Note: the PDK is modified. The flow below ran on IHP SG13G2 with a modified .lib file, in which the cells' delays, pin capacitances and power were randomly rescaled. The results are therefore not those of the original IHP SG13G2. The other PDK files (.lef, .gds, wire RC) are unchanged.

## src/rtl/router_pkg.sv

```systemverilog
// router_pkg: types and widths shared by the router port receivers and the
// crossbar arbiter.
//   rx_state_t : receiver FSM states
//   DA_W       : destination address width
//   PAYLOAD_W  : packet payload width
//   rx_pkt_t   : one parallel packet (address + payload)
package router_pkg;

  localparam int DA_W      = 4;
  localparam int PAYLOAD_W = 32;
  localparam int DCNT_W    = $clog2(PAYLOAD_W);

  typedef enum logic [1:0] {
    IDLE = 2'd0,
    ADDR = 2'd1,
    PAD  = 2'd2,
    DATA = 2'd3
  } rx_state_t;

  typedef struct packed {
    logic [DA_W-1:0]      da;
    logic [PAYLOAD_W-1:0] data;
  } rx_pkt_t;

endpackage

```

## src/rtl/port_rx_deser.sv

```systemverilog
// port_rx_deser: serial packet receiver for one router input lane.
// Decodes a 4-bit destination address (LSB first), skips up to MAX_PAD
// padding cycles, deserializes a 32-bit payload LSB first, and offers the
// packet through a single-entry holding register on a valid/ready handshake.
//
// Ports
//   clock, reset_n          : clock, async active-low reset
//   frame_n, valid_n, di    : serial lane (frame_n high marks the last bit)
//   pkt_valid / pkt_ready   : holding register handshake
//   pkt_da, pkt_data        : held packet
//   err_frame               : one-cycle pulse on a framing violation
//   err_drop                : one-cycle pulse when a finished packet is lost
//   rx_count                : packets loaded into the holding register
//   busy                    : receiver is inside a frame
//
// state | meaning
// IDLE  | waiting for frame_n to fall
// ADDR  | shifting in address bits 1..3
// PAD   | skipping padding until valid_n falls
// DATA  | shifting in payload bits, frame_n high on bit 31
module port_rx_deser
  import router_pkg::*;
#(
  parameter int MAX_PAD = 15
) (
  input  logic                 clock,
  input  logic                 reset_n,
  input  logic                 frame_n,
  input  logic                 valid_n,
  input  logic                 di,
  output logic                 pkt_valid,
  input  logic                 pkt_ready,
  output logic [DA_W-1:0]      pkt_da,
  output logic [PAYLOAD_W-1:0] pkt_data,
  output logic                 err_frame,
  output logic                 err_drop,
  output logic [7:0]           rx_count,
  output logic                 busy
);

  localparam int                PCNT_W    = $clog2(MAX_PAD + 2);
  localparam logic [PCNT_W-1:0] PCNT_LAST = PCNT_W'(MAX_PAD);
  localparam logic [DCNT_W-1:0] DCNT_LAST = DCNT_W'(PAYLOAD_W - 1);

  rx_state_t            r_state,     w_state_nxt;
  logic [DA_W-1:0]      r_da,        w_da_nxt;
  logic [1:0]           r_acnt,      w_acnt_nxt;
  logic [PCNT_W-1:0]    r_pcnt,      w_pcnt_nxt;
  logic [DCNT_W-1:0]    r_dcnt,      w_dcnt_nxt;
  logic [PAYLOAD_W-1:0] r_shift,     w_shift_nxt;
  rx_pkt_t              r_pkt,       w_pkt_nxt;
  logic                 r_pkt_valid, w_pkt_valid_nxt;
  logic                 r_err_frame, w_err_frame_nxt;
  logic                 r_err_drop,  w_err_drop_nxt;
  logic [7:0]           r_rx_count,  w_rx_count_nxt;

  logic w_complete;
  logic w_pop;
  logic w_load;

  always_ff @(posedge clock or negedge reset_n) begin
    if (!reset_n) begin
      r_state     <= IDLE;
      r_da        <= '0;
      r_acnt      <= '0;
      r_pcnt      <= '0;
      r_dcnt      <= '0;
      r_shift     <= '0;
      r_pkt       <= '0;
      r_pkt_valid <= 1'b0;
      r_err_frame <= 1'b0;
      r_err_drop  <= 1'b0;
      r_rx_count  <= '0;
    end else begin
      r_state     <= w_state_nxt;
      r_da        <= w_da_nxt;
      r_acnt      <= w_acnt_nxt;
      r_pcnt      <= w_pcnt_nxt;
      r_dcnt      <= w_dcnt_nxt;
      r_shift     <= w_shift_nxt;
      r_pkt       <= w_pkt_nxt;
      r_pkt_valid <= w_pkt_valid_nxt;
      r_err_frame <= w_err_frame_nxt;
      r_err_drop  <= w_err_drop_nxt;
      r_rx_count  <= w_rx_count_nxt;
    end
  end

  always_comb begin
    w_state_nxt     = r_state;
    w_da_nxt        = r_da;
    w_acnt_nxt      = r_acnt;
    w_pcnt_nxt      = r_pcnt;
    w_dcnt_nxt      = r_dcnt;
    w_shift_nxt     = r_shift;
    w_err_frame_nxt = 1'b0;
    w_complete      = 1'b0;

    unique case (r_state)
      IDLE: begin
        if (!frame_n) begin
          if (valid_n) begin
            w_da_nxt[0] = di;
            w_acnt_nxt  = 2'd1;
            w_state_nxt = ADDR;
          end else begin
            w_err_frame_nxt = 1'b1;
          end
        end
      end

      ADDR: begin
        if (frame_n || !valid_n) begin
          w_err_frame_nxt = 1'b1;
          w_acnt_nxt      = '0;
          w_state_nxt     = IDLE;
        end else begin
          w_da_nxt[r_acnt] = di;
          if (r_acnt == 2'd3) begin
            w_acnt_nxt  = '0;
            w_pcnt_nxt  = '0;
            w_state_nxt = PAD;
          end else begin
            w_acnt_nxt = r_acnt + 2'd1;
          end
        end
      end

      PAD: begin
        // frame_n high is an error even with valid_n low: payload bit 0 must
        // be sent with frame_n low.
        if (frame_n) begin
          w_err_frame_nxt = 1'b1;
          w_pcnt_nxt      = '0;
          w_state_nxt     = IDLE;
        end else if (!valid_n) begin
          w_shift_nxt[0] = di;
          w_dcnt_nxt     = DCNT_W'(1);
          w_pcnt_nxt     = '0;
          w_state_nxt    = DATA;
        end else if (r_pcnt == PCNT_LAST) begin
          // this pad cycle would be number MAX_PAD+1
          w_err_frame_nxt = 1'b1;
          w_pcnt_nxt      = '0;
          w_state_nxt     = IDLE;
        end else begin
          w_pcnt_nxt = r_pcnt + PCNT_W'(1);
        end
      end

      DATA: begin
        if (!valid_n) begin
          if (frame_n != (r_dcnt == DCNT_LAST)) begin
            w_err_frame_nxt = 1'b1;
            w_dcnt_nxt      = '0;
            w_state_nxt     = IDLE;
          end else begin
            w_shift_nxt[r_dcnt] = di;
            if (r_dcnt == DCNT_LAST) begin
              w_complete  = 1'b1;
              w_dcnt_nxt  = '0;
              w_state_nxt = IDLE;
            end else begin
              w_dcnt_nxt = r_dcnt + DCNT_W'(1);
            end
          end
        end else if (frame_n) begin
          // frame ended during a stall: the packet can never finish
          w_err_frame_nxt = 1'b1;
          w_dcnt_nxt      = '0;
          w_state_nxt     = IDLE;
        end
      end

      default: w_state_nxt = IDLE;
    endcase
  end

  // Holding register: a finishing packet may replace one popped this cycle.
  always_comb begin
    w_pop           = r_pkt_valid && pkt_ready;
    w_load          = w_complete && (!r_pkt_valid || w_pop);
    w_pkt_nxt       = r_pkt;
    w_pkt_valid_nxt = r_pkt_valid;
    w_rx_count_nxt  = r_rx_count;
    w_err_drop_nxt  = w_complete && !w_load;
    if (w_load) begin
      w_pkt_nxt.da    = r_da;
      w_pkt_nxt.data  = w_shift_nxt;
      w_pkt_valid_nxt = 1'b1;
      w_rx_count_nxt  = r_rx_count + 8'd1;
    end else if (w_pop) begin
      w_pkt_valid_nxt = 1'b0;
    end
  end

  assign pkt_valid = r_pkt_valid;
  assign pkt_da    = r_pkt.da;
  assign pkt_data  = r_pkt.data;
  assign err_frame = r_err_frame;
  assign err_drop  = r_err_drop;
  assign rx_count  = r_rx_count;
  assign busy      = (r_state != IDLE);

endmodule

```

## config.mk

```make
export PLATFORM = ihp-sg13g2
export DESIGN_NAME = port_rx_deser
export DESIGN_NICKNAME = d
export VERILOG_FILES = /design/src/rtl/router_pkg.sv /design/src/rtl/port_rx_deser.sv
export SDC_FILE = /design/constraint.sdc
export NUM_CORES = 1
export LEC_CHECK = 0
export ABC_AREA = 1
export BUFFER_PORTS_ARGS = -buffer_cell sg13g2_buf_2
export CAP_MARGIN = 20
export CORE_MARGIN = 20
export CORE_UTILIZATION = 58
export DETAILED_ROUTE_END_ITERATION = 6
export GPL_TIMING_DRIVEN = 0
export LIB_FILES = /design/modified/sg13g2_stdcell_typ_1p20V_25C.lib
export PLACE_DENSITY = 0.82
export SYNTH_ARGS = -nofsm -noshare
export SYNTH_HDL_FRONTEND = slang
export SYNTH_SLANG_ARGS = --single-unit
```

## constraint.sdc

```tcl
create_clock -name clock -period 1.3 [get_ports clock]
set_clock_uncertainty 0.05 [all_clocks]
set_input_delay 0.065 -clock clock [delete_from_list [all_inputs] [get_ports clock]]
set_output_delay 0.065 -clock clock [all_outputs]
set_load 0.005 [all_outputs]
```

## ihp-sg13g2_excerpts/config.mk

```make
# From ihp-sg13g2/config.mk (excerpt)
# The design's config.mk overrides what is set with ?=.
export DONT_USE_CELLS += \
sg13g2_lgcp_1 \
sg13g2_sighold \
sg13g2_slgcp_1 \
sg13g2_dfrbp_2
export MIN_ROUTING_LAYER    ?= Metal2
export MAX_ROUTING_LAYER    ?= Metal5
```

## ihp-sg13g2_excerpts/tech.lef

```lef
# From ihp-sg13g2/lef/sg13g2_tech.lef (excerpt)
LAYER Metal1
  TYPE ROUTING ;
  DIRECTION HORIZONTAL ;
  PITCH 0.42 ;
  WIDTH 0.16 ;
END Metal1
LAYER Metal2
  TYPE ROUTING ;
  DIRECTION VERTICAL ;
  PITCH 0.48 ;
  WIDTH 0.20 ;
END Metal2
LAYER Metal3
  TYPE ROUTING ;
  DIRECTION HORIZONTAL ;
  PITCH 0.42 ;
  WIDTH 0.20 ;
END Metal3
LAYER Metal4
  TYPE ROUTING ;
  DIRECTION VERTICAL ;
  PITCH 0.48 ;
  WIDTH 0.20 ;
END Metal4
LAYER Metal5
  TYPE ROUTING ;
  DIRECTION HORIZONTAL ;
  PITCH 0.42 ;
  WIDTH 0.20 ;
END Metal5
# From ihp-sg13g2/lef/sg13g2_stdcell.lef (excerpt)
SITE CoreSite
  CLASS CORE ;
  SIZE 0.48 BY 3.78 ;
END CoreSite
```

## ihp-sg13g2_excerpts/setRC.tcl

```tcl
# From ihp-sg13g2/setRC.tcl (excerpt)
# Resistance in kohm and capacitance in pF, per um of wire. Final timing uses extracted values instead.
set_layer_rc -layer Metal2 -resistance 2.53519E-03 -capacitance 1.69121E-04
set_layer_rc -layer Metal3 -resistance 1.54329E-03 -capacitance 1.82832E-04
set_layer_rc -layer Metal4 -resistance 6.31424E-04 -capacitance 1.66454E-04
set_layer_rc -layer Metal5 -resistance 6.84051E-04 -capacitance 8.57431E-05
set_wire_rc -signal -resistance 2.07259E-03 -capacitance 1.73072E-04
set_wire_rc -clock -resistance 2.48603E-03 -capacitance 1.44812E-04
```

## ihp-sg13g2_excerpts/modified/cells.lib

```liberty
/* modified .lib: these are not the original PDK's values */
/* An excerpt, not the whole library; the values are the modified ones that the flow read. It holds,
   for a selection of cell families, the type with the most total area after synthesis (run 1). It
   also covers part of the worst setup path after synthesis (run 1). Delay tables are given for some
   arcs of that path, cut to the rows and columns near its slews and loads. Further tables are
   examples, with their first few index points only. Everything else is left out. */
/* /design/modified/sg13g2_stdcell_typ_1p20V_25C.lib (modified) */
library (sg13g2_stdcell_typ_1p20V_25C) {
  delay_model : table_lookup;
  capacitive_load_unit (1,pf);
  leakage_power_unit : "1pW";
  time_unit : "1ns";
  voltage_unit : "1V";
  nom_voltage : 1.2;
  power_lut_template (POWER_7x7ds1) {
    variable_1 : input_transition_time;
    variable_2 : total_output_net_capacitance;
  }
  lu_table_template (TIMING_DELAY_7x7ds1) {
    variable_1 : input_net_transition;
    variable_2 : total_output_net_capacitance;
  }
  power_lut_template (passive_POWER_7x1ds1) {
    variable_1 : input_transition_time;
  }
  cell (sg13g2_a21oi_1) {
    area : 9.072;
    cell_leakage_power : 69.831;
    pin (Y) {
      direction : "output";
      function : "!((A1*A2)+B1)";
      timing () {
        related_pin : "A1";
        timing_sense : negative_unate;
        timing_type : combinational;
        cell_rise (TIMING_DELAY_7x7ds1) {
          index_1 ("0.0186, 0.0966, 0.174");
          index_2 ("0.001, 0.0234");
          values ( \
            "0.0422192, 0.160833", \
            "0.065383, 0.190046", \
            "0.0780629, 0.214607" \
          );
        }
      }
    }
    pin (A1) {
      direction : "input";
      capacitance : 0.00259197;
    }
    pin (A2) {
      direction : "input";
      capacitance : 0.00262256;
    }
    pin (B1) {
      direction : "input";
      capacitance : 0.00247533;
    }
  }
  cell (sg13g2_and2_1) {
    area : 9.072;
    cell_leakage_power : 114.216;
    pin (X) {
      direction : "output";
      function : "(A*B)";
      timing () {
        related_pin : "A";
        timing_sense : positive_unate;
        timing_type : combinational;
        cell_rise (TIMING_DELAY_7x7ds1) {
          index_1 ("0.0186, 0.0966, 0.174");
          index_2 ("0.001, 0.0234");
          values ( \
            "0.0483972, 0.0986099", \
            "0.0718957, 0.122819", \
            "0.087316, 0.138842" \
          );
        }
      }
    }
    pin (A) {
      direction : "input";
      capacitance : 0.00249171;
    }
    pin (B) {
      direction : "input";
      capacitance : 0.0024854;
    }
  }
  cell (sg13g2_buf_16) {
    area : 45.36;
    cell_leakage_power : 1149.87;
    pin (X) {
      direction : "output";
      function : "A";
    }
    pin (A) {
      direction : "input";
      capacitance : 0.0122759;
    }
  }
  cell (sg13g2_buf_4) {
    area : 14.5152;
    pin (X) {
      direction : "output";
      function : "A";
      timing () {
        related_pin : "A";
        timing_sense : positive_unate;
        timing_type : combinational;
        cell_fall (TIMING_DELAY_7x7ds1) {
          index_1 ("0.0186, 0.0966, 0.174");
          index_2 ("0.001, 0.0936, 0.156");
          values ( \
            "0.0686891, 0.139311, 0.178265", \
            "0.10983, 0.181561, 0.220688", \
            "0.136978, 0.211003, 0.250095" \
          );
        }
      }
    }
    pin (A) {
      direction : "input";
      capacitance : 0.00266555;
    }
  }
  cell (sg13g2_dfrbpq_1) {
    area : 48.9888;
    cell_leakage_power : 311.415;
    pin (Q) {
      direction : "output";
      function : "IQ";
      timing () {
        related_pin : "CLK";
        timing_sense : non_unate;
        timing_type : rising_edge;
        cell_rise (TIMING_DELAY_7x7ds1) {
          index_1 ("0.0186, 0.0966");
          index_2 ("0.001, 0.0234, 0.039");
          values ( \
            "0.12036, 0.170598, 0.203951", \
            "0.14929, 0.199971, 0.233413" \
          );
        }
      }
    }
    pin (CLK) {
      direction : "input";
      capacitance : 0.00246502;
      internal_power () {
        rise_power (passive_POWER_7x1ds1) {
          index_1 ("0.0186, 0.0966, 0.174");
          values ( \
            "0.0173435, 0.016737, 0.0167784" \
          );
        }
      }
    }
    pin (D) {
      direction : "input";
      capacitance : 0.00126346;
    }
    pin (RESET_B) {
      direction : "input";
      capacitance : 0.00452713;
    }
    ff (IQ,IQN) {
      clear : "RESET_B'";
      clocked_on : "CLK";
      next_state : "D";
    }
  }
  cell (sg13g2_inv_1) {
    area : 5.4432;
    cell_leakage_power : 70.5636;
    pin (Y) {
      direction : "output";
      function : "!(A)";
      internal_power () {
        related_pin : "A";
        rise_power (POWER_7x7ds1) {
          index_1 ("0.0186, 0.0966, 0.174");
          index_2 ("0.001, 0.0234, 0.039");
          values ( \
            "0.00253568, 0.00326073, 0.00325076", \
            "0.00253493, 0.00285712, 0.00298514", \
            "0.00284134, 0.0027641, 0.00284144" \
          );
        }
      }
    }
    pin (A) {
      direction : "input";
      capacitance : 0.00275275;
    }
  }
  cell (sg13g2_inv_2) {
    area : 7.2576;
    pin (Y) {
      direction : "output";
      function : "!(A)";
      timing () {
        related_pin : "A";
        timing_sense : negative_unate;
        timing_type : combinational;
        cell_fall (TIMING_DELAY_7x7ds1) {
          index_1 ("0.0186, 0.0966, 0.174");
          index_2 ("0.001, 0.0468, 0.078");
          values ( \
            "0.0133232, 0.0551835, 0.0817401", \
            "0.0263479, 0.0902817, 0.119381", \
            "0.0330809, 0.116416, 0.150621" \
          );
        }
      }
    }
    pin (A) {
      direction : "input";
      capacitance : 0.00544788;
    }
  }
  cell (sg13g2_mux2_1) {
    area : 18.144;
    cell_leakage_power : 199.535;
    pin (X) {
      direction : "output";
      function : "(!S*A0)+(S*A1)";
      timing () {
        related_pin : "A0";
        timing_sense : positive_unate;
        timing_type : combinational;
        cell_rise (TIMING_DELAY_7x7ds1) {
          index_1 ("0.0186, 0.0966");
          index_2 ("0.001, 0.0234");
          values ( \
            "0.0513233, 0.0972002", \
            "0.0743939, 0.120487" \
          );
        }
      }
    }
    pin (A0) {
      direction : "input";
      capacitance : 0.00233566;
    }
    pin (A1) {
      direction : "input";
      capacitance : 0.00242307;
    }
    pin (S) {
      direction : "input";
      capacitance : 0.00424226;
    }
  }
  cell (sg13g2_nand2_1) {
    area : 7.2576;
    cell_leakage_power : 87.7452;
    pin (Y) {
      direction : "output";
      function : "!(A*B)";
    }
    pin (A) {
      direction : "input";
      capacitance : 0.0026262;
    }
    pin (B) {
      direction : "input";
      capacitance : 0.00271009;
    }
  }
  cell (sg13g2_nand2_2) {
    area : 10.8864;
    pin (Y) {
      direction : "output";
      function : "!(A*B)";
      timing () {
        related_pin : "A";
        timing_sense : negative_unate;
        timing_type : combinational;
        cell_fall (TIMING_DELAY_7x7ds1) {
          index_1 ("0.0186, 0.0966");
          index_2 ("0.001, 0.0468");
          values ( \
            "0.0327556, 0.151615", \
            "0.0574238, 0.200464" \
          );
        }
      }
    }
    pin (A) {
      direction : "input";
      capacitance : 0.00508837;
    }
    pin (B) {
      direction : "input";
      capacitance : 0.00519895;
    }
  }
  cell (sg13g2_nor2_1) {
    area : 7.2576;
    cell_leakage_power : 77.1189;
    pin (Y) {
      direction : "output";
      function : "!(A+B)";
      internal_power () {
        related_pin : "B";
        rise_power (POWER_7x7ds1) {
          index_1 ("0.0186, 0.0966, 0.174");
          index_2 ("0.001, 0.0234, 0.039");
          values ( \
            "0.00405789, 0.00481687, 0.00482143", \
            "0.00390635, 0.00435673, 0.00442126", \
            "0.00418627, 0.00431655, 0.00435114" \
          );
        }
      }
    }
    pin (A) {
      direction : "input";
      capacitance : 0.00304068;
    }
    pin (B) {
      direction : "input";
      capacitance : 0.00291906;
    }
  }
  cell (sg13g2_nor2_2) {
    area : 10.8864;
    pin (Y) {
      direction : "output";
      function : "!(A+B)";
      timing () {
        related_pin : "A";
        timing_sense : negative_unate;
        timing_type : combinational;
        cell_fall (TIMING_DELAY_7x7ds1) {
          index_1 ("0.0186, 0.0966, 0.174");
          index_2 ("0.001, 0.0234");
          values ( \
            "0.0167878, 0.03608", \
            "0.0347118, 0.0652959", \
            "0.0447931, 0.0850495" \
          );
        }
      }
    }
    pin (A) {
      direction : "input";
      capacitance : 0.00580332;
    }
    pin (B) {
      direction : "input";
      capacitance : 0.00560432;
    }
  }
  cell (sg13g2_o21ai_1) {
    area : 9.072;
    cell_leakage_power : 97.5128;
    pin (Y) {
      direction : "output";
      function : "!((A1+A2)*B1)";
      timing () {
        related_pin : "A2";
        timing_sense : negative_unate;
        timing_type : combinational;
        cell_rise (TIMING_DELAY_7x7ds1) {
          index_1 ("0.0186, 0.0966, 0.174");
          index_2 ("0.001, 0.0234");
          values ( \
            "0.0403538, 0.149291", \
            "0.0606492, 0.173874", \
            "0.074894, 0.197889" \
          );
        }
        cell_fall (TIMING_DELAY_7x7ds1) {
          index_1 ("0.0186, 0.0966");
          index_2 ("0.001, 0.0234, 0.039");
          values ( \
            "0.0271325, 0.0922344, 0.136523", \
            "0.0431703, 0.116431, 0.161292" \
          );
        }
      }
    }
    pin (A1) {
      direction : "input";
      capacitance : 0.00229265;
    }
    pin (A2) {
      direction : "input";
      capacitance : 0.00227161;
    }
    pin (B1) {
      direction : "input";
      capacitance : 0.00218255;
    }
  }
  cell (sg13g2_xnor2_1) {
    area : 14.5152;
    cell_leakage_power : 204.505;
    pin (Y) {
      direction : "output";
      function : "!(A^B)";
      timing () {
        related_pin : "A";
        timing_sense : non_unate;
        timing_type : combinational;
        cell_rise (TIMING_DELAY_7x7ds1) {
          index_1 ("0.0186, 0.0966");
          index_2 ("0.001, 0.0234, 0.039");
          values ( \
            "0.0669072, 0.22929, 0.339907", \
            "0.100783, 0.268857, 0.379921" \
          );
        }
      }
    }
    pin (A) {
      direction : "input";
      capacitance : 0.00399147;
    }
    pin (B) {
      direction : "input";
      capacitance : 0.0036127;
    }
  }
}
```

(results with the modified .lib)
== After elaboration in Yosys (flattened, before gate mapping) ==
Index checks and enable logic that the tools add are counted.

* Input bits: 6
* Bits in writable memories: 0
* Memories: 0
* Memory bits (read-only): 0
* Register bits: 97
* Output and inout bits: 48
* Latch bits: 0

* Divide/modulo/power cells: 0
* Mux-type cells: 60
* Equality and inequality tests: 17
* Reduce and logical (&&, ||, !) cells: 22
* Shift-type cells: 0
* $mul: 0
* Bitwise gates (word level): 1
* $lt $le $gt $ge: 4
* Add/subtract/negate cells: 4

{| class="wikitable"
|+ Operator list
! cell !! count
|-
| $mux W32 || 2
|-
| $mux W5 || 11
|-
| $bwmux W32 || 1
|-
| $mux W31 || 1
|-
| $mux W2 || 13
|-
| $mux W1 || 22
|-
| $pmux W5 S2 || 2
|-
| $ne A2 B2 Y1 const B || 6
|-
| $add A5 B1 Y5 const B || 2
|-
| $reduce_bool A2 Y1 || 5
|-
| $add A8 B1 Y8 const B || 1
|-
| $ne A4 B4 Y1 const B || 2
|-
| $pmux W2 S4 || 1
|-
| $reduce_and A4 Y1 || 2
|-
| $eq A2 B2 Y1 const B || 3
|-
| $lt A5 B6 Y1 const B || 1
|-
| $ne A3 B3 Y1 const B || 2
|-
| $reduce_and A3 Y1 || 2
|-
| $reduce_and A6 Y1 || 1
|-
| $demux W1 S5 || 1
|-
| $eq A5 B4 Y1 const B || 1
|-
| $eq A5 B5 Y1 const B || 1
|-
| $ge A5 B1 Y1 const B || 1
|-
| $logic_and A1 B1 Y1 || 5
|-
| 15 further kinds || 19
|}

== Logic depth before layout (Yosys ltp) ==
Gate-level depths: netlist (run 1).

* Depth in word-level cells: 8
* Mapped depth: 14

== Worst setup path before layout (run 1) ==
OpenSTA, ideal clock, no wires.

* Path type: register to register
* From: reg r_dcnt[3]
* To: reg r_pkt, in the netlist pkt_data[21]
* Data arrival time: 0.877 ns
* Path buffers: 3
* Clock period less this slack: 1.020 ns
* Stages on the path, launching flop included: 14
* Setup slack: 0.280 ns
* Data required time: 1.156 ns
* Library setup time: 0.094 ns
* Path through: dfrbpq_1 > buf_8 > nand2_2 > nor2_2 > inv_2 > nor3_2 > o21ai_1 > buf_4 > nor2b_2 > inv_4 > buf_16 > nor3_2 > nor2_2 > o21ai_1

* Word-level cells in the longest chain between the ends: 8
* Elaborated cells between the ends (all ways): 16
* Those cells by class: 2 x order compare; 2 x eq/ne; 10 x mux; 2 x reduce/logical

{| class="wikitable"
|+ RTL lines
! what !! RTL line !! source
|-
| from (decl) || port_rx_deser.sv:49 || <nowiki>logic [DCNT_W-1:0] r_dcnt, w_dcnt_nxt;</nowiki>
|-
| from (signal assigned) || port_rx_deser.sv:79 || <nowiki>r_dcnt <= w_dcnt_nxt;</nowiki>
|-
| $lt A5 B6 Y1 (not written as such) / $ge A5 B1 Y1 (equally long branches) || port_rx_deser.sv:158 || <nowiki>w_shift_nxt[r_dcnt] = di;</nowiki>
|-
| $logic_and A1 B1 Y1 (not written as such) || port_rx_deser.sv:158 ||
|-
| $mux W1 (not written as such) || port_rx_deser.sv:158 ||
|-
| $demux W1 S5 || port_rx_deser.sv:158 ||
|-
| $bwmux W32 || port_rx_deser.sv:158 ||
|-
| $mux W32 || port_rx_deser.sv:153 || <nowiki>if (frame_n != (r_dcnt == DCNT_LAST)) begin</nowiki>
|-
| $mux W32 || port_rx_deser.sv:152 || <nowiki>if (!valid_n) begin</nowiki>
|-
| $mux W31 || port_rx_deser.sv:99 || <nowiki>unique case (r_state)</nowiki>
|-
| to (signal assigned) || port_rx_deser.sv:81 || <nowiki>r_pkt <= w_pkt_nxt;</nowiki>
|-
| to (decl) || port_rx_deser.sv:51 || <nowiki>rx_pkt_t r_pkt, w_pkt_nxt;</nowiki>
|}

Parallel ways exist; a longest one is shown, timed or not.
A chain may end at the register's enable or synchronous reset.

== Worst setup path in the final report (run 1) ==
* From: reg r_dcnt[3]
* To: reg r_pkt, in the netlist pkt_data[30]

The elaborated chain is that of the path after synthesis.

== The excerpt's cells in the synthesized netlist (run 1) ==
{| class="wikitable"
|+ Instances and area
! cell type !! count !! area of all instances (sq um)
|-
| dfrbpq_1 || 96 || 4,702.9
|-
| inv_1 || 98 || 533.4
|-
| nor2_1 || 68 || 493.5
|-
| o21ai_1 || 46 || 417.3
|-
| a21oi_1 || 39 || 353.8
|-
| nand2_1 || 47 || 341.1
|-
| buf_16 || 2 || 90.7
|-
| nor2_2 || 7 || 76.2
|-
| mux2_1 || 4 || 72.6
|-
| xnor2_1 || 5 || 72.6
|-
| buf_4 || 3 || 43.5
|-
| nand2_2 || 3 || 32.7
|-
| inv_2 || 4 || 29.0
|-
| and2_1 || 2 || 18.1
|-
| other types (15) || 93 || 1,028.7
|-
| all cells || 517 || 8,306.2
|}

== Cell delays on the worst setup path before layout (run 1) ==
OpenSTA, ideal clock, no wires.

* Path type: register to register
* Launch clock arrival: 0.0000 ns

{| class="wikitable"
|+ Arcs
! cell type !! arc !! edges !! slew at the input (ns) !! output load (pF) !! arc delay (ns)
|-
| dfrbpq_1 || CLK->Q || rise->rise || 0.0000 || 0.0063 || 0.1253
|-
| buf_8 || A->X || rise->rise || 0.0288 || 0.0223 || 0.0761
|-
| nand2_2 || A->Y || rise->fall || 0.0276 || 0.0113 || 0.0630
|-
| nor2_2 || B->Y || fall->rise || 0.0592 || 0.0135 || 0.0595
|-
| inv_2 || A->Y || rise->fall || 0.0560 || 0.0199 || 0.0412
|-
| nor3_2 || C->Y || fall->rise || 0.0324 || 0.0079 || 0.0580
|-
| o21ai_1 || A2->Y || rise->fall || 0.0649 || 0.0026 || 0.0415
|-
| buf_4 || A->X || fall->fall || 0.0315 || 0.0274 || 0.0957
|-
| nor2b_2 || A->Y || fall->rise || 0.0395 || 0.0264 || 0.0809
|-
| inv_4 || A->Y || rise->fall || 0.0900 || 0.0149 || 0.0332
|-
| buf_16 || A->X || fall->fall || 0.0227 || 0.0513 || 0.0814
|-
| nor3_2 || C->Y || fall->rise || 0.0282 || 0.0058 || 0.0502
|-
| nor2_2 || A->Y || rise->fall || 0.0550 || 0.0048 || 0.0294
|-
| o21ai_1 || A2->Y || fall->rise || 0.0183 || 0.0012 || 0.0415
|}

* Data arrival time: 0.8769 ns
* Data required time: 1.1564 ns
* Setup slack: 0.2795 ns

(results with the modified .lib)
==> summary.txt, run 1 <==
Cells and area
  • Commonest non-fill, non-tap cell in the layout: inv_1
  • Design area: between 9000 and 10000 sq um
  • Proportion of layout cells with a drive suffix above 1: 21.21%
  • Finished Layout Cells: about 650
  • Final nets: 654
  • Ant diodes: 0
  • Area growth syn-to-layout: 18.17%
  • Most frequent cells in the layout: inv_1 (98), dfrbpq_1 (95), nor2_1 (67), buf_2 (64), nand2_1 (47)

Floorplan
  • Chip height: 159.7 um
  • Tap Cells: 0
  • Initial Util: about 60%
  • Full die area: 25490 sq um
  • Core area: 13500 sq um
  • I/O pin count: 54
  • Die X: between 150 and 200 um
  • # rows: 30

Drt
  • Metal2 WL: 8.652 mm
  • WL/cell: roughly 25 um
  • Routed WL: 16.28 mm
  • Antenna-violating nets left: 0
  • Metal3 Routed Length: 6.388 mm
  • Iteration-0 DRC Markers: between 200 and 250
  • DRC viols: 0
  • Drt pass-1 iters: 4
  • DR vias: 3880
  • Vias per cell: about 6
  • Metal4 wire length: 1.195 mm

Timing
  • Tmin final: 1.250 ns
  • Max-fanout violation count: 1
  • Relative slew slack: about nine tenths
  • Setup Total Neg Slack: 0 ns
  • Final Hold Vio Count: 0
  • Tcrit/Tclk final: around 96%
  • Worst slew pin tran: 0.2651 ns
  • WHS: 0.1210 ns
  • Pins Over Slew Limit: 0
  • Fmax: roughly 800 MHz
  • Final setup fails: 0

Hold path
  • Worst min path class: in2async

Placed design
  • Post-Place Cells: ~600
  • Post-DP Area: 9034 sq um
  • HPWL Detailed: 11.73 mm
  • Port bufs: 53
  • Gpl congestion: 0.5310

Power and ir drop
  • Peak supply drop: 12.46 mV
  • Internal: 8.913 mW
  • Psw: about 1.3 mW
  • Pleak: 225.1 nW
  • Power Dens Cells: 1042 nW/um^2
  • Seq pwr share: 68.7%
  • Clock share of power: 20.4%
  • Combinational share of power: 11.0%
  • Switching Fraction: 12.84%
  • Total Power: 10.23 mW

Clock network
  • Total CTS buffers: 17
  • CTS Root Cell: buf_4
  • Sink Count: 96
  • Htree depth: 4
  • Clk buf depth: 2
  • CTS tree: built
  • Worst-path clk slew: around 0.04 ns
  • Skew-Pair Late Insertion Delay: roughly 0.33 ns

Synthesis
  • Cells after synthesis: 517
  • Post-synthesis sequential area ratio: between 50% and 60%
  • Syn avg cell area: 16.07 sq um
  • Mapped cell area: 8306 sq um
  • FF+latch count, synth: 96
  • Syn Nets: 523
  • Library cells used by synthesis: 29
  • Synthesis Warnings: 1

GRT
  • Initial antenna violation count: 0
  • Total GRT Usage: 8.323%
  • First-pass GRT wire length: 24.51 mm
  • Grt ovf: 0
  • Pin count of the biggest net entering global routing: 17
  • Vias in the first global route: 3776

Critical path
  • Worst EP arrival: roughly 1.4 ns
  • Req. time, crit path: 1.48 ns
  • Worst-path fanout max: 8
  • Kind of end point of the critical path: register
  • CP Class: reg2reg
  • Critical Path Source Type: register

Outcome
  • Failing checks: max-fanout violations
  • Status: finished, violations left

Flow run
  • Max cap viols: 0
==> cells by family after synthesis <==
group           synth area share (%)
compound gates                 9.698
simple gates                   21.63
buf+inv                        10.31
xor+xnor                      0.8738
flops                          56.62
mux                           0.8738
==> sequential cells by signal (all words and copies together) (netlist names) <==
register   count
r_pcnt         5
r_acnt         2
err_frame      1
r_dcnt         5
rx_count       8
r_da           4
pkt_valid      1
r_shift       31
r_state        2
pkt_da         4
pkt_data      32
err_drop       1
==> through the flow <==
step	utilization [%]	worst slack, ns
final	72.72	0.04972
after global routing	72.72	-0.04189
after CTS	70.98	0.003868
after detailed placement	66.92	-0.2294
after global placement	65.09	-0.1166
after floorplan	-	0.2795
==> synth_stat cells <==
| master | number | area share [%] |
|---|---|---|
| nor2_2 | 7 | 0.92 |
| nor3_2 | 19 | 3.7 |
| buf_1 | 5 | 0.44 |
| nor3_1 | 32 | 3.5 |
| a22oi_1 | 2 | 0.26 |
| buf_4 | 3 | 0.52 |
| and2_1 | 2 | 0.22 |
| mux2_1 | 4 | 0.87 |
| nor2b_2 | 2 | 0.31 |
| nand2_2 | 3 | 0.39 |
| and2_2 | 1 | 0.13 |
| nand2_1 | 47 | 4.1 |
| inv_2 | 4 | 0.35 |
| nand2b_1 | 2 | 0.22 |
| and3_1 | 1 | 0.15 |
| nand3_1 | 3 | 0.33 |
| buf_2 | 6 | 0.66 |
| buf_8 | 2 | 0.57 |
| a21oi_1 | 39 | 4.3 |
| inv_4 | 2 | 0.26 |
| nor2b_1 | 13 | 1.4 |
| buf_16 | 2 | 1.1 |
| nor4_1 | 2 | 0.26 |
| xnor2_1 | 5 | 0.87 |
| nor2_1 | 68 | 5.9 |
| a21o_1 | 1 | 0.15 |
| dfrbpq_1 | 96 | 57 |
| inv_1 | 98 | 6.4 |
| o21ai_1 | 46 | 5.0 |
==> path summary, 6_finish.rpt <==
kind | startpoint | end | slack [ns] | depth (start not counted)
hold / removal | reset_n | pkt_data[9] | 0.12 | 3
setup reg to reg | r_dcnt[3] | pkt_data[30] | 0.05 | 14
setup / recovery | r_dcnt[3] | pkt_data[30] | 0.05 | 14
max in group asynchronous | reset_n | r_pcnt[2] | 0.66 | 4
hold reg to reg | r_pcnt[4] | r_pcnt[4] | 0.16 | 1
min in group clock | r_pcnt[4] | r_pcnt[4] | 0.16 | 1
==> final cells by class <==
type                            count  area [sq um]
Inverter                          104         587.9
Sequential cell                    96          4705
Buffer                             17         266.7
Multi-Input combinational cell    299          2758
Fill cell                         567          3683
Clock buffer                       17         391.9
Timing Repair Buffer              113          1107
==> power by group through the flow <==
stage,Combinational (mW),Clock (mW),Sequential (mW)
after floorplan,0.738,0,7.06
after global placement,0.962,0,7.08
after detailed placement,1.04,0,7.09
after CTS,1.06,2.10,7.02
after global routing,1.23,2.22,7.04
final,1.12,2.08,7.02
==> per-layer routing <==
metal	share of wire (%)	vias up	track usage, %
Metal5	0.25	-	0
Metal4	7.3	7	0.3369
Metal3	39	172	12.25
Metal2	53	1743	21.88
Metal1	-	1958	-
==> critical path, stage by stage, from the launching register on <==
cell and delay [ns]:
dfrbpq_1 0.15, buf_8 0.08, nand2_2 0.07, nor2_2 0.06
inv_4 0.03, nor3_2 0.07, o21ai_1 0.06, buf_8 0.10
nor2b_2 0.08, inv_4 0.04, buf_16 0.08, buf_16 0.09
nor3_2 0.07, nor2_2 0.03, o21ai_1 0.08
==> repair_timing <==
| action | 4_1_cts | 5_1_grt |
|---|---|---|
| setup endpoints to repair | 52 | 50 |
| gates cloned | 0 | 0 |
| hold buffers | 5 | 0 |
| endpoints found under the hold margin | 17 | 0 |
| setup buffers | 3 | 18 |
| resized for setup | 16 | 15 |
| pin swaps | 1 | 10 |
Note: power is estimated with default switching activity, not from simulation.
==> inputs of run 2 (changes only) <==
- ABC_AREA: 1 -> default
- CORE_ASPECT_RATIO: default -> 1.4
- CORE_UTILIZATION: 58 -> 57
- PLACE_DENSITY: 0.82 -> 0.81
(results with the modified .lib)
==> run 2 against run 1 <==
- the run still ends with max-fanout violations unresolved
- total power is 16% lower
- cell count is 17% lower
- clock-buffer cell count stayed put
- sequential power is 9.5% lower
- die area is 2.8% lower
- core utilization is 2.7 points higher
- maximum frequency is 2.3% lower
- critical path type unchanged
- highest routed layer is now Metal4
==> summary.txt, run 2 <==
Critical path
  • Critical path's top delay family: simple AND/OR/NAND/NOR gates
  • Reg2reg setup slack: approximately 0.021 ns
  • Critical path buffers and inverters: 4
  • Critical Path Source Type: register
  • Critical Path Slowest Stage Cell: or4_1
  • Worst r2r path cells: 9
  • Crit path launch: r_dcnt[4]
  • Worst-path fanout max: 8
  • CP peak stage delay: 0.26 ns
  • Worst EP arrival: roughly 1.5 ns
  • CP cell instances: nand3_1 > or4_1 > nand2b_1 > buf_8 > buf_16 > buf_16 > buf_16 > nand2_2 > o21ai_1
  • CP Class: reg2reg
  • RR Endpoint: pkt_data[22]
  • Kind of end point of the critical path: register
  • Most common cell on crit path: buf_16
  • Worst path depth: 9
  • FF-to-FF Start: r_dcnt[4]
  • Req. time, crit path: 1.49 ns

Cells and area
  • Final core utilization: 75.43%
  • Design area: 9820 sq um
  • Final nets: 547
  • Commonest non-fill, non-tap cell in the layout: dfrbpq_1
  • Fill cell count: roughly 520
  • Proportion of layout cells with a drive suffix above 1: between 20% and 30%
  • Max reg flops: 32
  • Most frequent cells in the layout: dfrbpq_1 (92), o21ai_1 (76), buf_2 (58), buf_1 (54), nand2_1 (29)
  • Area growth syn-to-layout: 25.77%
  • Ant diodes: 0

Synthesis
  • Top_reg_cell synth: dfrbpq_1
  • Synth cell count leaders: dfrbpq_1 (96), o21ai_1 (76), nand2_1 (49)
  • Post-synthesis sequential area ratio: 60.24%
  • Most common cell in the synthesized netlist: dfrbpq_1
  • FF+latch count, synth: 96
  • Syn avg cell area: around 19 sq um
  • Synth top area cells: dfrbpq_1 (60%), o21ai_1 (8.8%), mux2_1 (6.5%)
  • Mapped cell area: around 8000 sq um
  • Synthesis Warnings: 1
  • Cells after synthesis: 408
  • Top-area cell type share of the netlist area: 60.24%
  • Library cells used by synthesis: 27
  • Syn Nets: 414
  • Synth area leader: dfrbpq_1

Placed design
  • HPWL Detailed: 10.55 mm
  • Port bufs: 52
  • Gpl congestion: 0.4752
  • Post-DP Area: approximately 8500 sq um

Timing
  • Pins Over Slew Limit: 0
  • Tcrit/Tclk final: between 90% and 100%
  • Setup Total Neg Slack: 0 ns
  • Relative slew slack: about nine tenths
  • Worst slew pin tran: between 0.2 and 0.3 ns
  • Max-fanout violation count: 1
  • Final Hold Vio Count: 0
  • Fmax: 781.6 MHz
  • RSZ-0062 raised after global routing: yes
  • Final setup fails: 0
  • Tmin final: 1.279 ns

Drt
  • DRC viols: 0
  • DR vias: 3444
  • Vias per cell: ~6.4
  • Antenna-violating nets left: 0
  • Metal2 WL: 8.804 mm
  • Drt pass-1 iters: 4
  • Iteration-0 DRC Markers: 181
  • Metal3 Routed Length: roughly 5.6 mm
  • Routed WL: ~15 mm
  • Metal4 wire length: 360 um
  • WL/cell: between 20 and 30 um

Clock network
  • Worst-path clk slew: 0.04 ns
  • Skew-Pair Late Insertion Delay: approximately 0.34 ns
  • Sink Count: 96
  • Htree depth: 4
  • CTS Root Cell: buf_4
  • CTS tree: built
  • Clk buf depth: 2
  • Total CTS buffers: 17

Hold path
  • Hold EP: r_dcnt[3]
  • Cells on Worst Hold Path: 4
  • Worst min path class: in2reg
  • Worst Min Path Start: frame_n

Flow run
  • Max cap viols: 0

Power and ir drop
  • Power Dens Cells: 877.7 nW/um^2
  • Pleak: about 210 nW
  • Total Power: 8.619 mW
  • Peak supply drop: ~9 mV

GRT
  • Initial antenna violation count: 0
  • First-pass GRT wire length: 23.07 mm
  • Pin count of the biggest net entering global routing: 17
  • Total GRT Usage: about 8.4%
  • Vias in the first global route: 3501
  • Grt ovf: 0

Floorplan
  • Die X: approximately 140 um
  • Tap Cells: 0
  • Initial Util: 59.97%
  • Core area: 13020 sq um
  • # rows: 35
  • Chip height: 178.5 um
  • Full die area: 24790 sq um
  • I/O pin count: 54

Outcome
  • Status: finished, violations left
  • Failing checks: max-fanout violations
==> run 2: cell types whose count changed in the layout (fill, tap and decap cells not counted), sizes merged, moves of 24 or more <==
cell	previous run	this run
a21oi	39	9
nor3	51	8
mux2	4	28
inv	104	14
nor2	75	22
o21ai	46	76
==> run 2: what timing repair did <==
action	4_1_cts	5_1_grt
setup buffers	19	10
setup endpoints to repair	68	68
resized for setup	85	10
hold buffers	7	0
pin swaps	30	10
hold endpoints to repair	11	0
==> run 2: per-stage QoR <==
stage               cells  setup slack [ns]  hold WS (ns)
global route          539          -0.07300       0.07157
finish                539           0.02061       0.06932
global placement      460           -0.1076        0.1500
CTS                   536          -0.08019       0.04753
detailed placement    496           -0.6764        0.1531
floorplan             408            0.1154       0.08970
==> run 2: worst register-to-register path, stage delays in order, from the launching register on <==
cell,delay (ns)
dfrbpq_2,0.16
nand3_1,0.13
or4_1,0.26
nand2b_1,0.15
buf_8,0.11
buf_16,0.09
buf_16,0.09
buf_16,0.08
nand2_2,0.03
o21ai_1,0.04
==> run 2: cells by family (layout without fill, tap and decap cells) <==
family | after synthesis | after routing | synth area share [%]
flops | 96 | 96 | 60.24
xor+xnor | 11 | 11 | 2.045
simple gates | 135 | 135 | 14.55
buf+inv | 42 | 173 | 5.043
compound gates | 96 | 96 | 11.62
mux | 28 | 28 | 6.507
==> run 2: layout make-up <==
type,count,area (sq um),share of cell area [%]
repair buffers,123,1464,14.91
inverters,14,76.20,0.7761
multi-input cells,270,2811,28.62
flip-flops and latches,96,4710,47.97
plain buffers,19,366.5,3.732
clock buffers,17,391.9,3.991
==> run 2: worst max path at each step <==
stage	slack (ns)	endpoint
2_1_floorplan	0.12	pkt_data[28]
3_3_place_gp	-0.11	pkt_data[2]
3_5_place_dp	-0.68	pkt_da[3]
4_1_cts	-0.08	pkt_data[22]
5_1_grt	-0.07	pkt_data[22]
6_report	0.02	pkt_data[22]
==> run 2: power by group <==
group,total [mW],internal (mW),switching [mW]
sequential,6.35,6.33,0.0234
clock,2.06,1.45,0.606
combinational,0.214,0.112,0.101
total,8.62,7.89,0.730
==> run 2: per-layer routing <==
metal	track usage, %	up-vias	share of wire, %
Metal1	-	1742	-
Metal2	24.05	1629	59
Metal3	11.06	73	38
Metal4	0.1145	0	2.4
Metal5	0	-	0
==> inputs of run 3 (changes only) <==
- CORE_ASPECT_RATIO: 1.4 -> default
- CORE_UTILIZATION: 57 -> 52
- PLACE_DENSITY: 0.81 -> 0.78
- REMOVE_ABC_BUFFERS: default -> 1
- clock period: 1.3 -> 1.05 ns (I/O delays scaled with it)
(results with the modified .lib)
==> run 3 against run 2 <==
- setup slack worse by 0.23 ns
- hold slack got worse by 0.021 ns
- highest routed layer unchanged
- the run ends with max-fanout violations, negative setup slack unresolved
- maximum frequency increased by 2.0%
- sequential power increased by 24%
- largest power group unchanged
==> summary.txt, run 3 (synthesis results as in run 2) <==
Cells and area
  • Final core utilization: about 70%
  • Proportion of layout cells with a drive suffix above 1: between 20% and 30%
  • Most frequent cells in the layout: dfrbpq_1 (92), o21ai_1 (76), buf_1 (67), buf_2 (62), buf_8 (30)
  • Final nets: 569
  • Area growth syn-to-layout: 28.61%
  • Commonest non-fill, non-tap cell in the layout: dfrbpq_1
  • Combined area of the multi-input logic cells: around 2900 sq um
  • Max reg flops: 32
  • Finished Layout Cells: between 500 and 600
  • Design area: approximately 10000 sq um
  • Fill cell count: 565
  • Reg area: 4710 sq um
  • Ant diodes: 0

Outcome
  • Failing checks: max-fanout violations, negative setup slack
  • Status: finished, violations left

Floorplan
  • Chip height: 162.5 um
  • Full die area: 26420 sq um
  • Die X: approximately 160 um
  • I/O pin count: 54
  • Tap Cells: 0
  • Initial Util: 54.65%
  • # rows: 31
  • Core area: 14290 sq um

Critical path
  • Critical Path Source Type: register
  • Crit path launch: r_dcnt[2]
  • Worst r2r path cells: 7
  • RR Endpoint: pkt_data[1]
  • FF-to-FF Start: r_dcnt[2]
  • CP Class: reg2reg
  • Reg2reg setup slack: -0.20 ns
  • Worst EP arrival: 1.43 ns
  • Kind of end point of the critical path: register
  • Worst-path fanout max: 8
  • Req. time, crit path: 1.23 ns

GRT
  • Vias in the first global route: between 3k and 4k
  • Initial antenna violation count: 0
  • First-pass GRT wire length: approximately 24 mm
  • Total GRT Usage: 7.930%
  • Grt ovf: 0
  • Pin count of the biggest net entering global routing: 17

Drt
  • Vias per cell: approximately 6.7
  • Routed WL: approximately 17 mm
  • Iteration-0 DRC Markers: 263
  • DR vias: 3745
  • DRC viols: 0
  • WL/cell: between 20 and 30 um
  • Antenna-violating nets left: 0
  • Drt pass-1 iters: 4

Timing
  • Worst setup margin: -0.2048 ns
  • Tmin final: 1.255 ns
  • Final Hold Vio Count: 0
  • Max-fanout violation count: 1
  • RSZ-0062 raised after global routing: yes
  • Final setup fails: 79
  • Fmax: 796.9 MHz
  • Relative slew slack: 89.43%
  • Tcrit/Tclk final: 119.5%
  • Worst slew pin tran: around 0.27 ns
  • Pins Over Slew Limit: 0

Clock network
  • Worst-path clk slew: 0.04 ns
  • CTS Root Cell: buf_4
  • Htree depth: 4
  • Sink Count: 96
  • CTS tree: built
  • Total CTS buffers: 17
  • Skew-Pair Late Insertion Delay: 0.33 ns
  • Clk buf depth: 2

Hold path
  • Worst Min Path Start: valid_n
  • Cells on Worst Hold Path: 4
  • Worst min path class: in2reg
  • Hold EP: r_state[0]

Placed design
  • Post-Place Cells: 474
  • Post-DP Area: 8268 sq um
  • Post-place setup slack: -1.073 ns
  • Gpl congestion: 0.4893
  • Port bufs: 53
  • HPWL Detailed: 10.14 mm

Power and ir drop
  • Pleak: about 270 nW
  • Peak supply drop: 22.77 mV
  • Power Dens Cells: approximately 1100 nW/um^2

Flow run
  • Max cap viols: 0
==> run 3: cell types whose count changed in the layout (fill, tap and decap cells not counted), sizes merged <==
cell | previous run | this run
dlygate4sd3 | 7 | 8
buf | 152 | 173
==> run 3: layout make-up <==
cell class / instances / area share, %
sequential: 96 / 46.91
multi-input combinational: 270 / 28.44
timing repair buffer: 164 / 19.99
clock buffer: 17 / 3.903
inverter: 14 / 0.7589
==> run 3: how the worst max path moves through the flow <==
stage | depth (start not counted) | endpoint
finish | 7 | pkt_data[1]
global route | 8 | pkt_data[1]
CTS | 9 | pkt_data[21]
detailed placement | 9 | pkt_data[23]
global placement | 5 | rx_count[7]
floorplan | 5 | rx_count[6]
==> run 3: worst max-delay path: stages (launching register included) <==
cell and delay, ns:
dfrbpq_2 0.15, nand3_1 0.14, or4_1 0.26, nand2b_2 0.17, buf_8 0.13, buf_16 0.09, buf_16 0.08, o21ai_1 0.08
==> run 3: report_power, final <==
group / total [mW] / internal [mW] / switching (mW)
clock: 2.55 / 1.79 / 0.754
combinational: 0.301 / 0.157 / 0.144
sequential: 7.86 / 7.83 / 0.0302
total: 10.7 / 9.78 / 0.928
==> run 3: routing by layer <==
metal	track usage [%]	vias up	routed length [um]
Metal5	0	-	0
Metal4	0.3304	0	1316
Metal3	11.60	221	6672
Metal2	20.97	1740	8631
Metal1	-	1784	-
==> run 3: stage by stage <==
step	total power [mW]	setup TNS [ns]	hold WS, ns
6_report	10.71	-9.344	0.04863
2_1_floorplan	8.043	-24.42	0.05917
4_1_cts	10.69	-5.525	0.004011
3_3_place_gp	8.138	-90.95	0.1499
3_5_place_dp	8.164	-51.37	0.1533
5_1_grt	10.88	-13.77	0.02664
==> run 3: timing repair <==
action	in CTS	in global routing
pin swaps	32	34
endpoints found under the hold margin	13	0
setup endpoints to repair	86	84
resized for setup	92	35
setup buffers	48	21
gates cloned	0	0
hold buffers	8	0
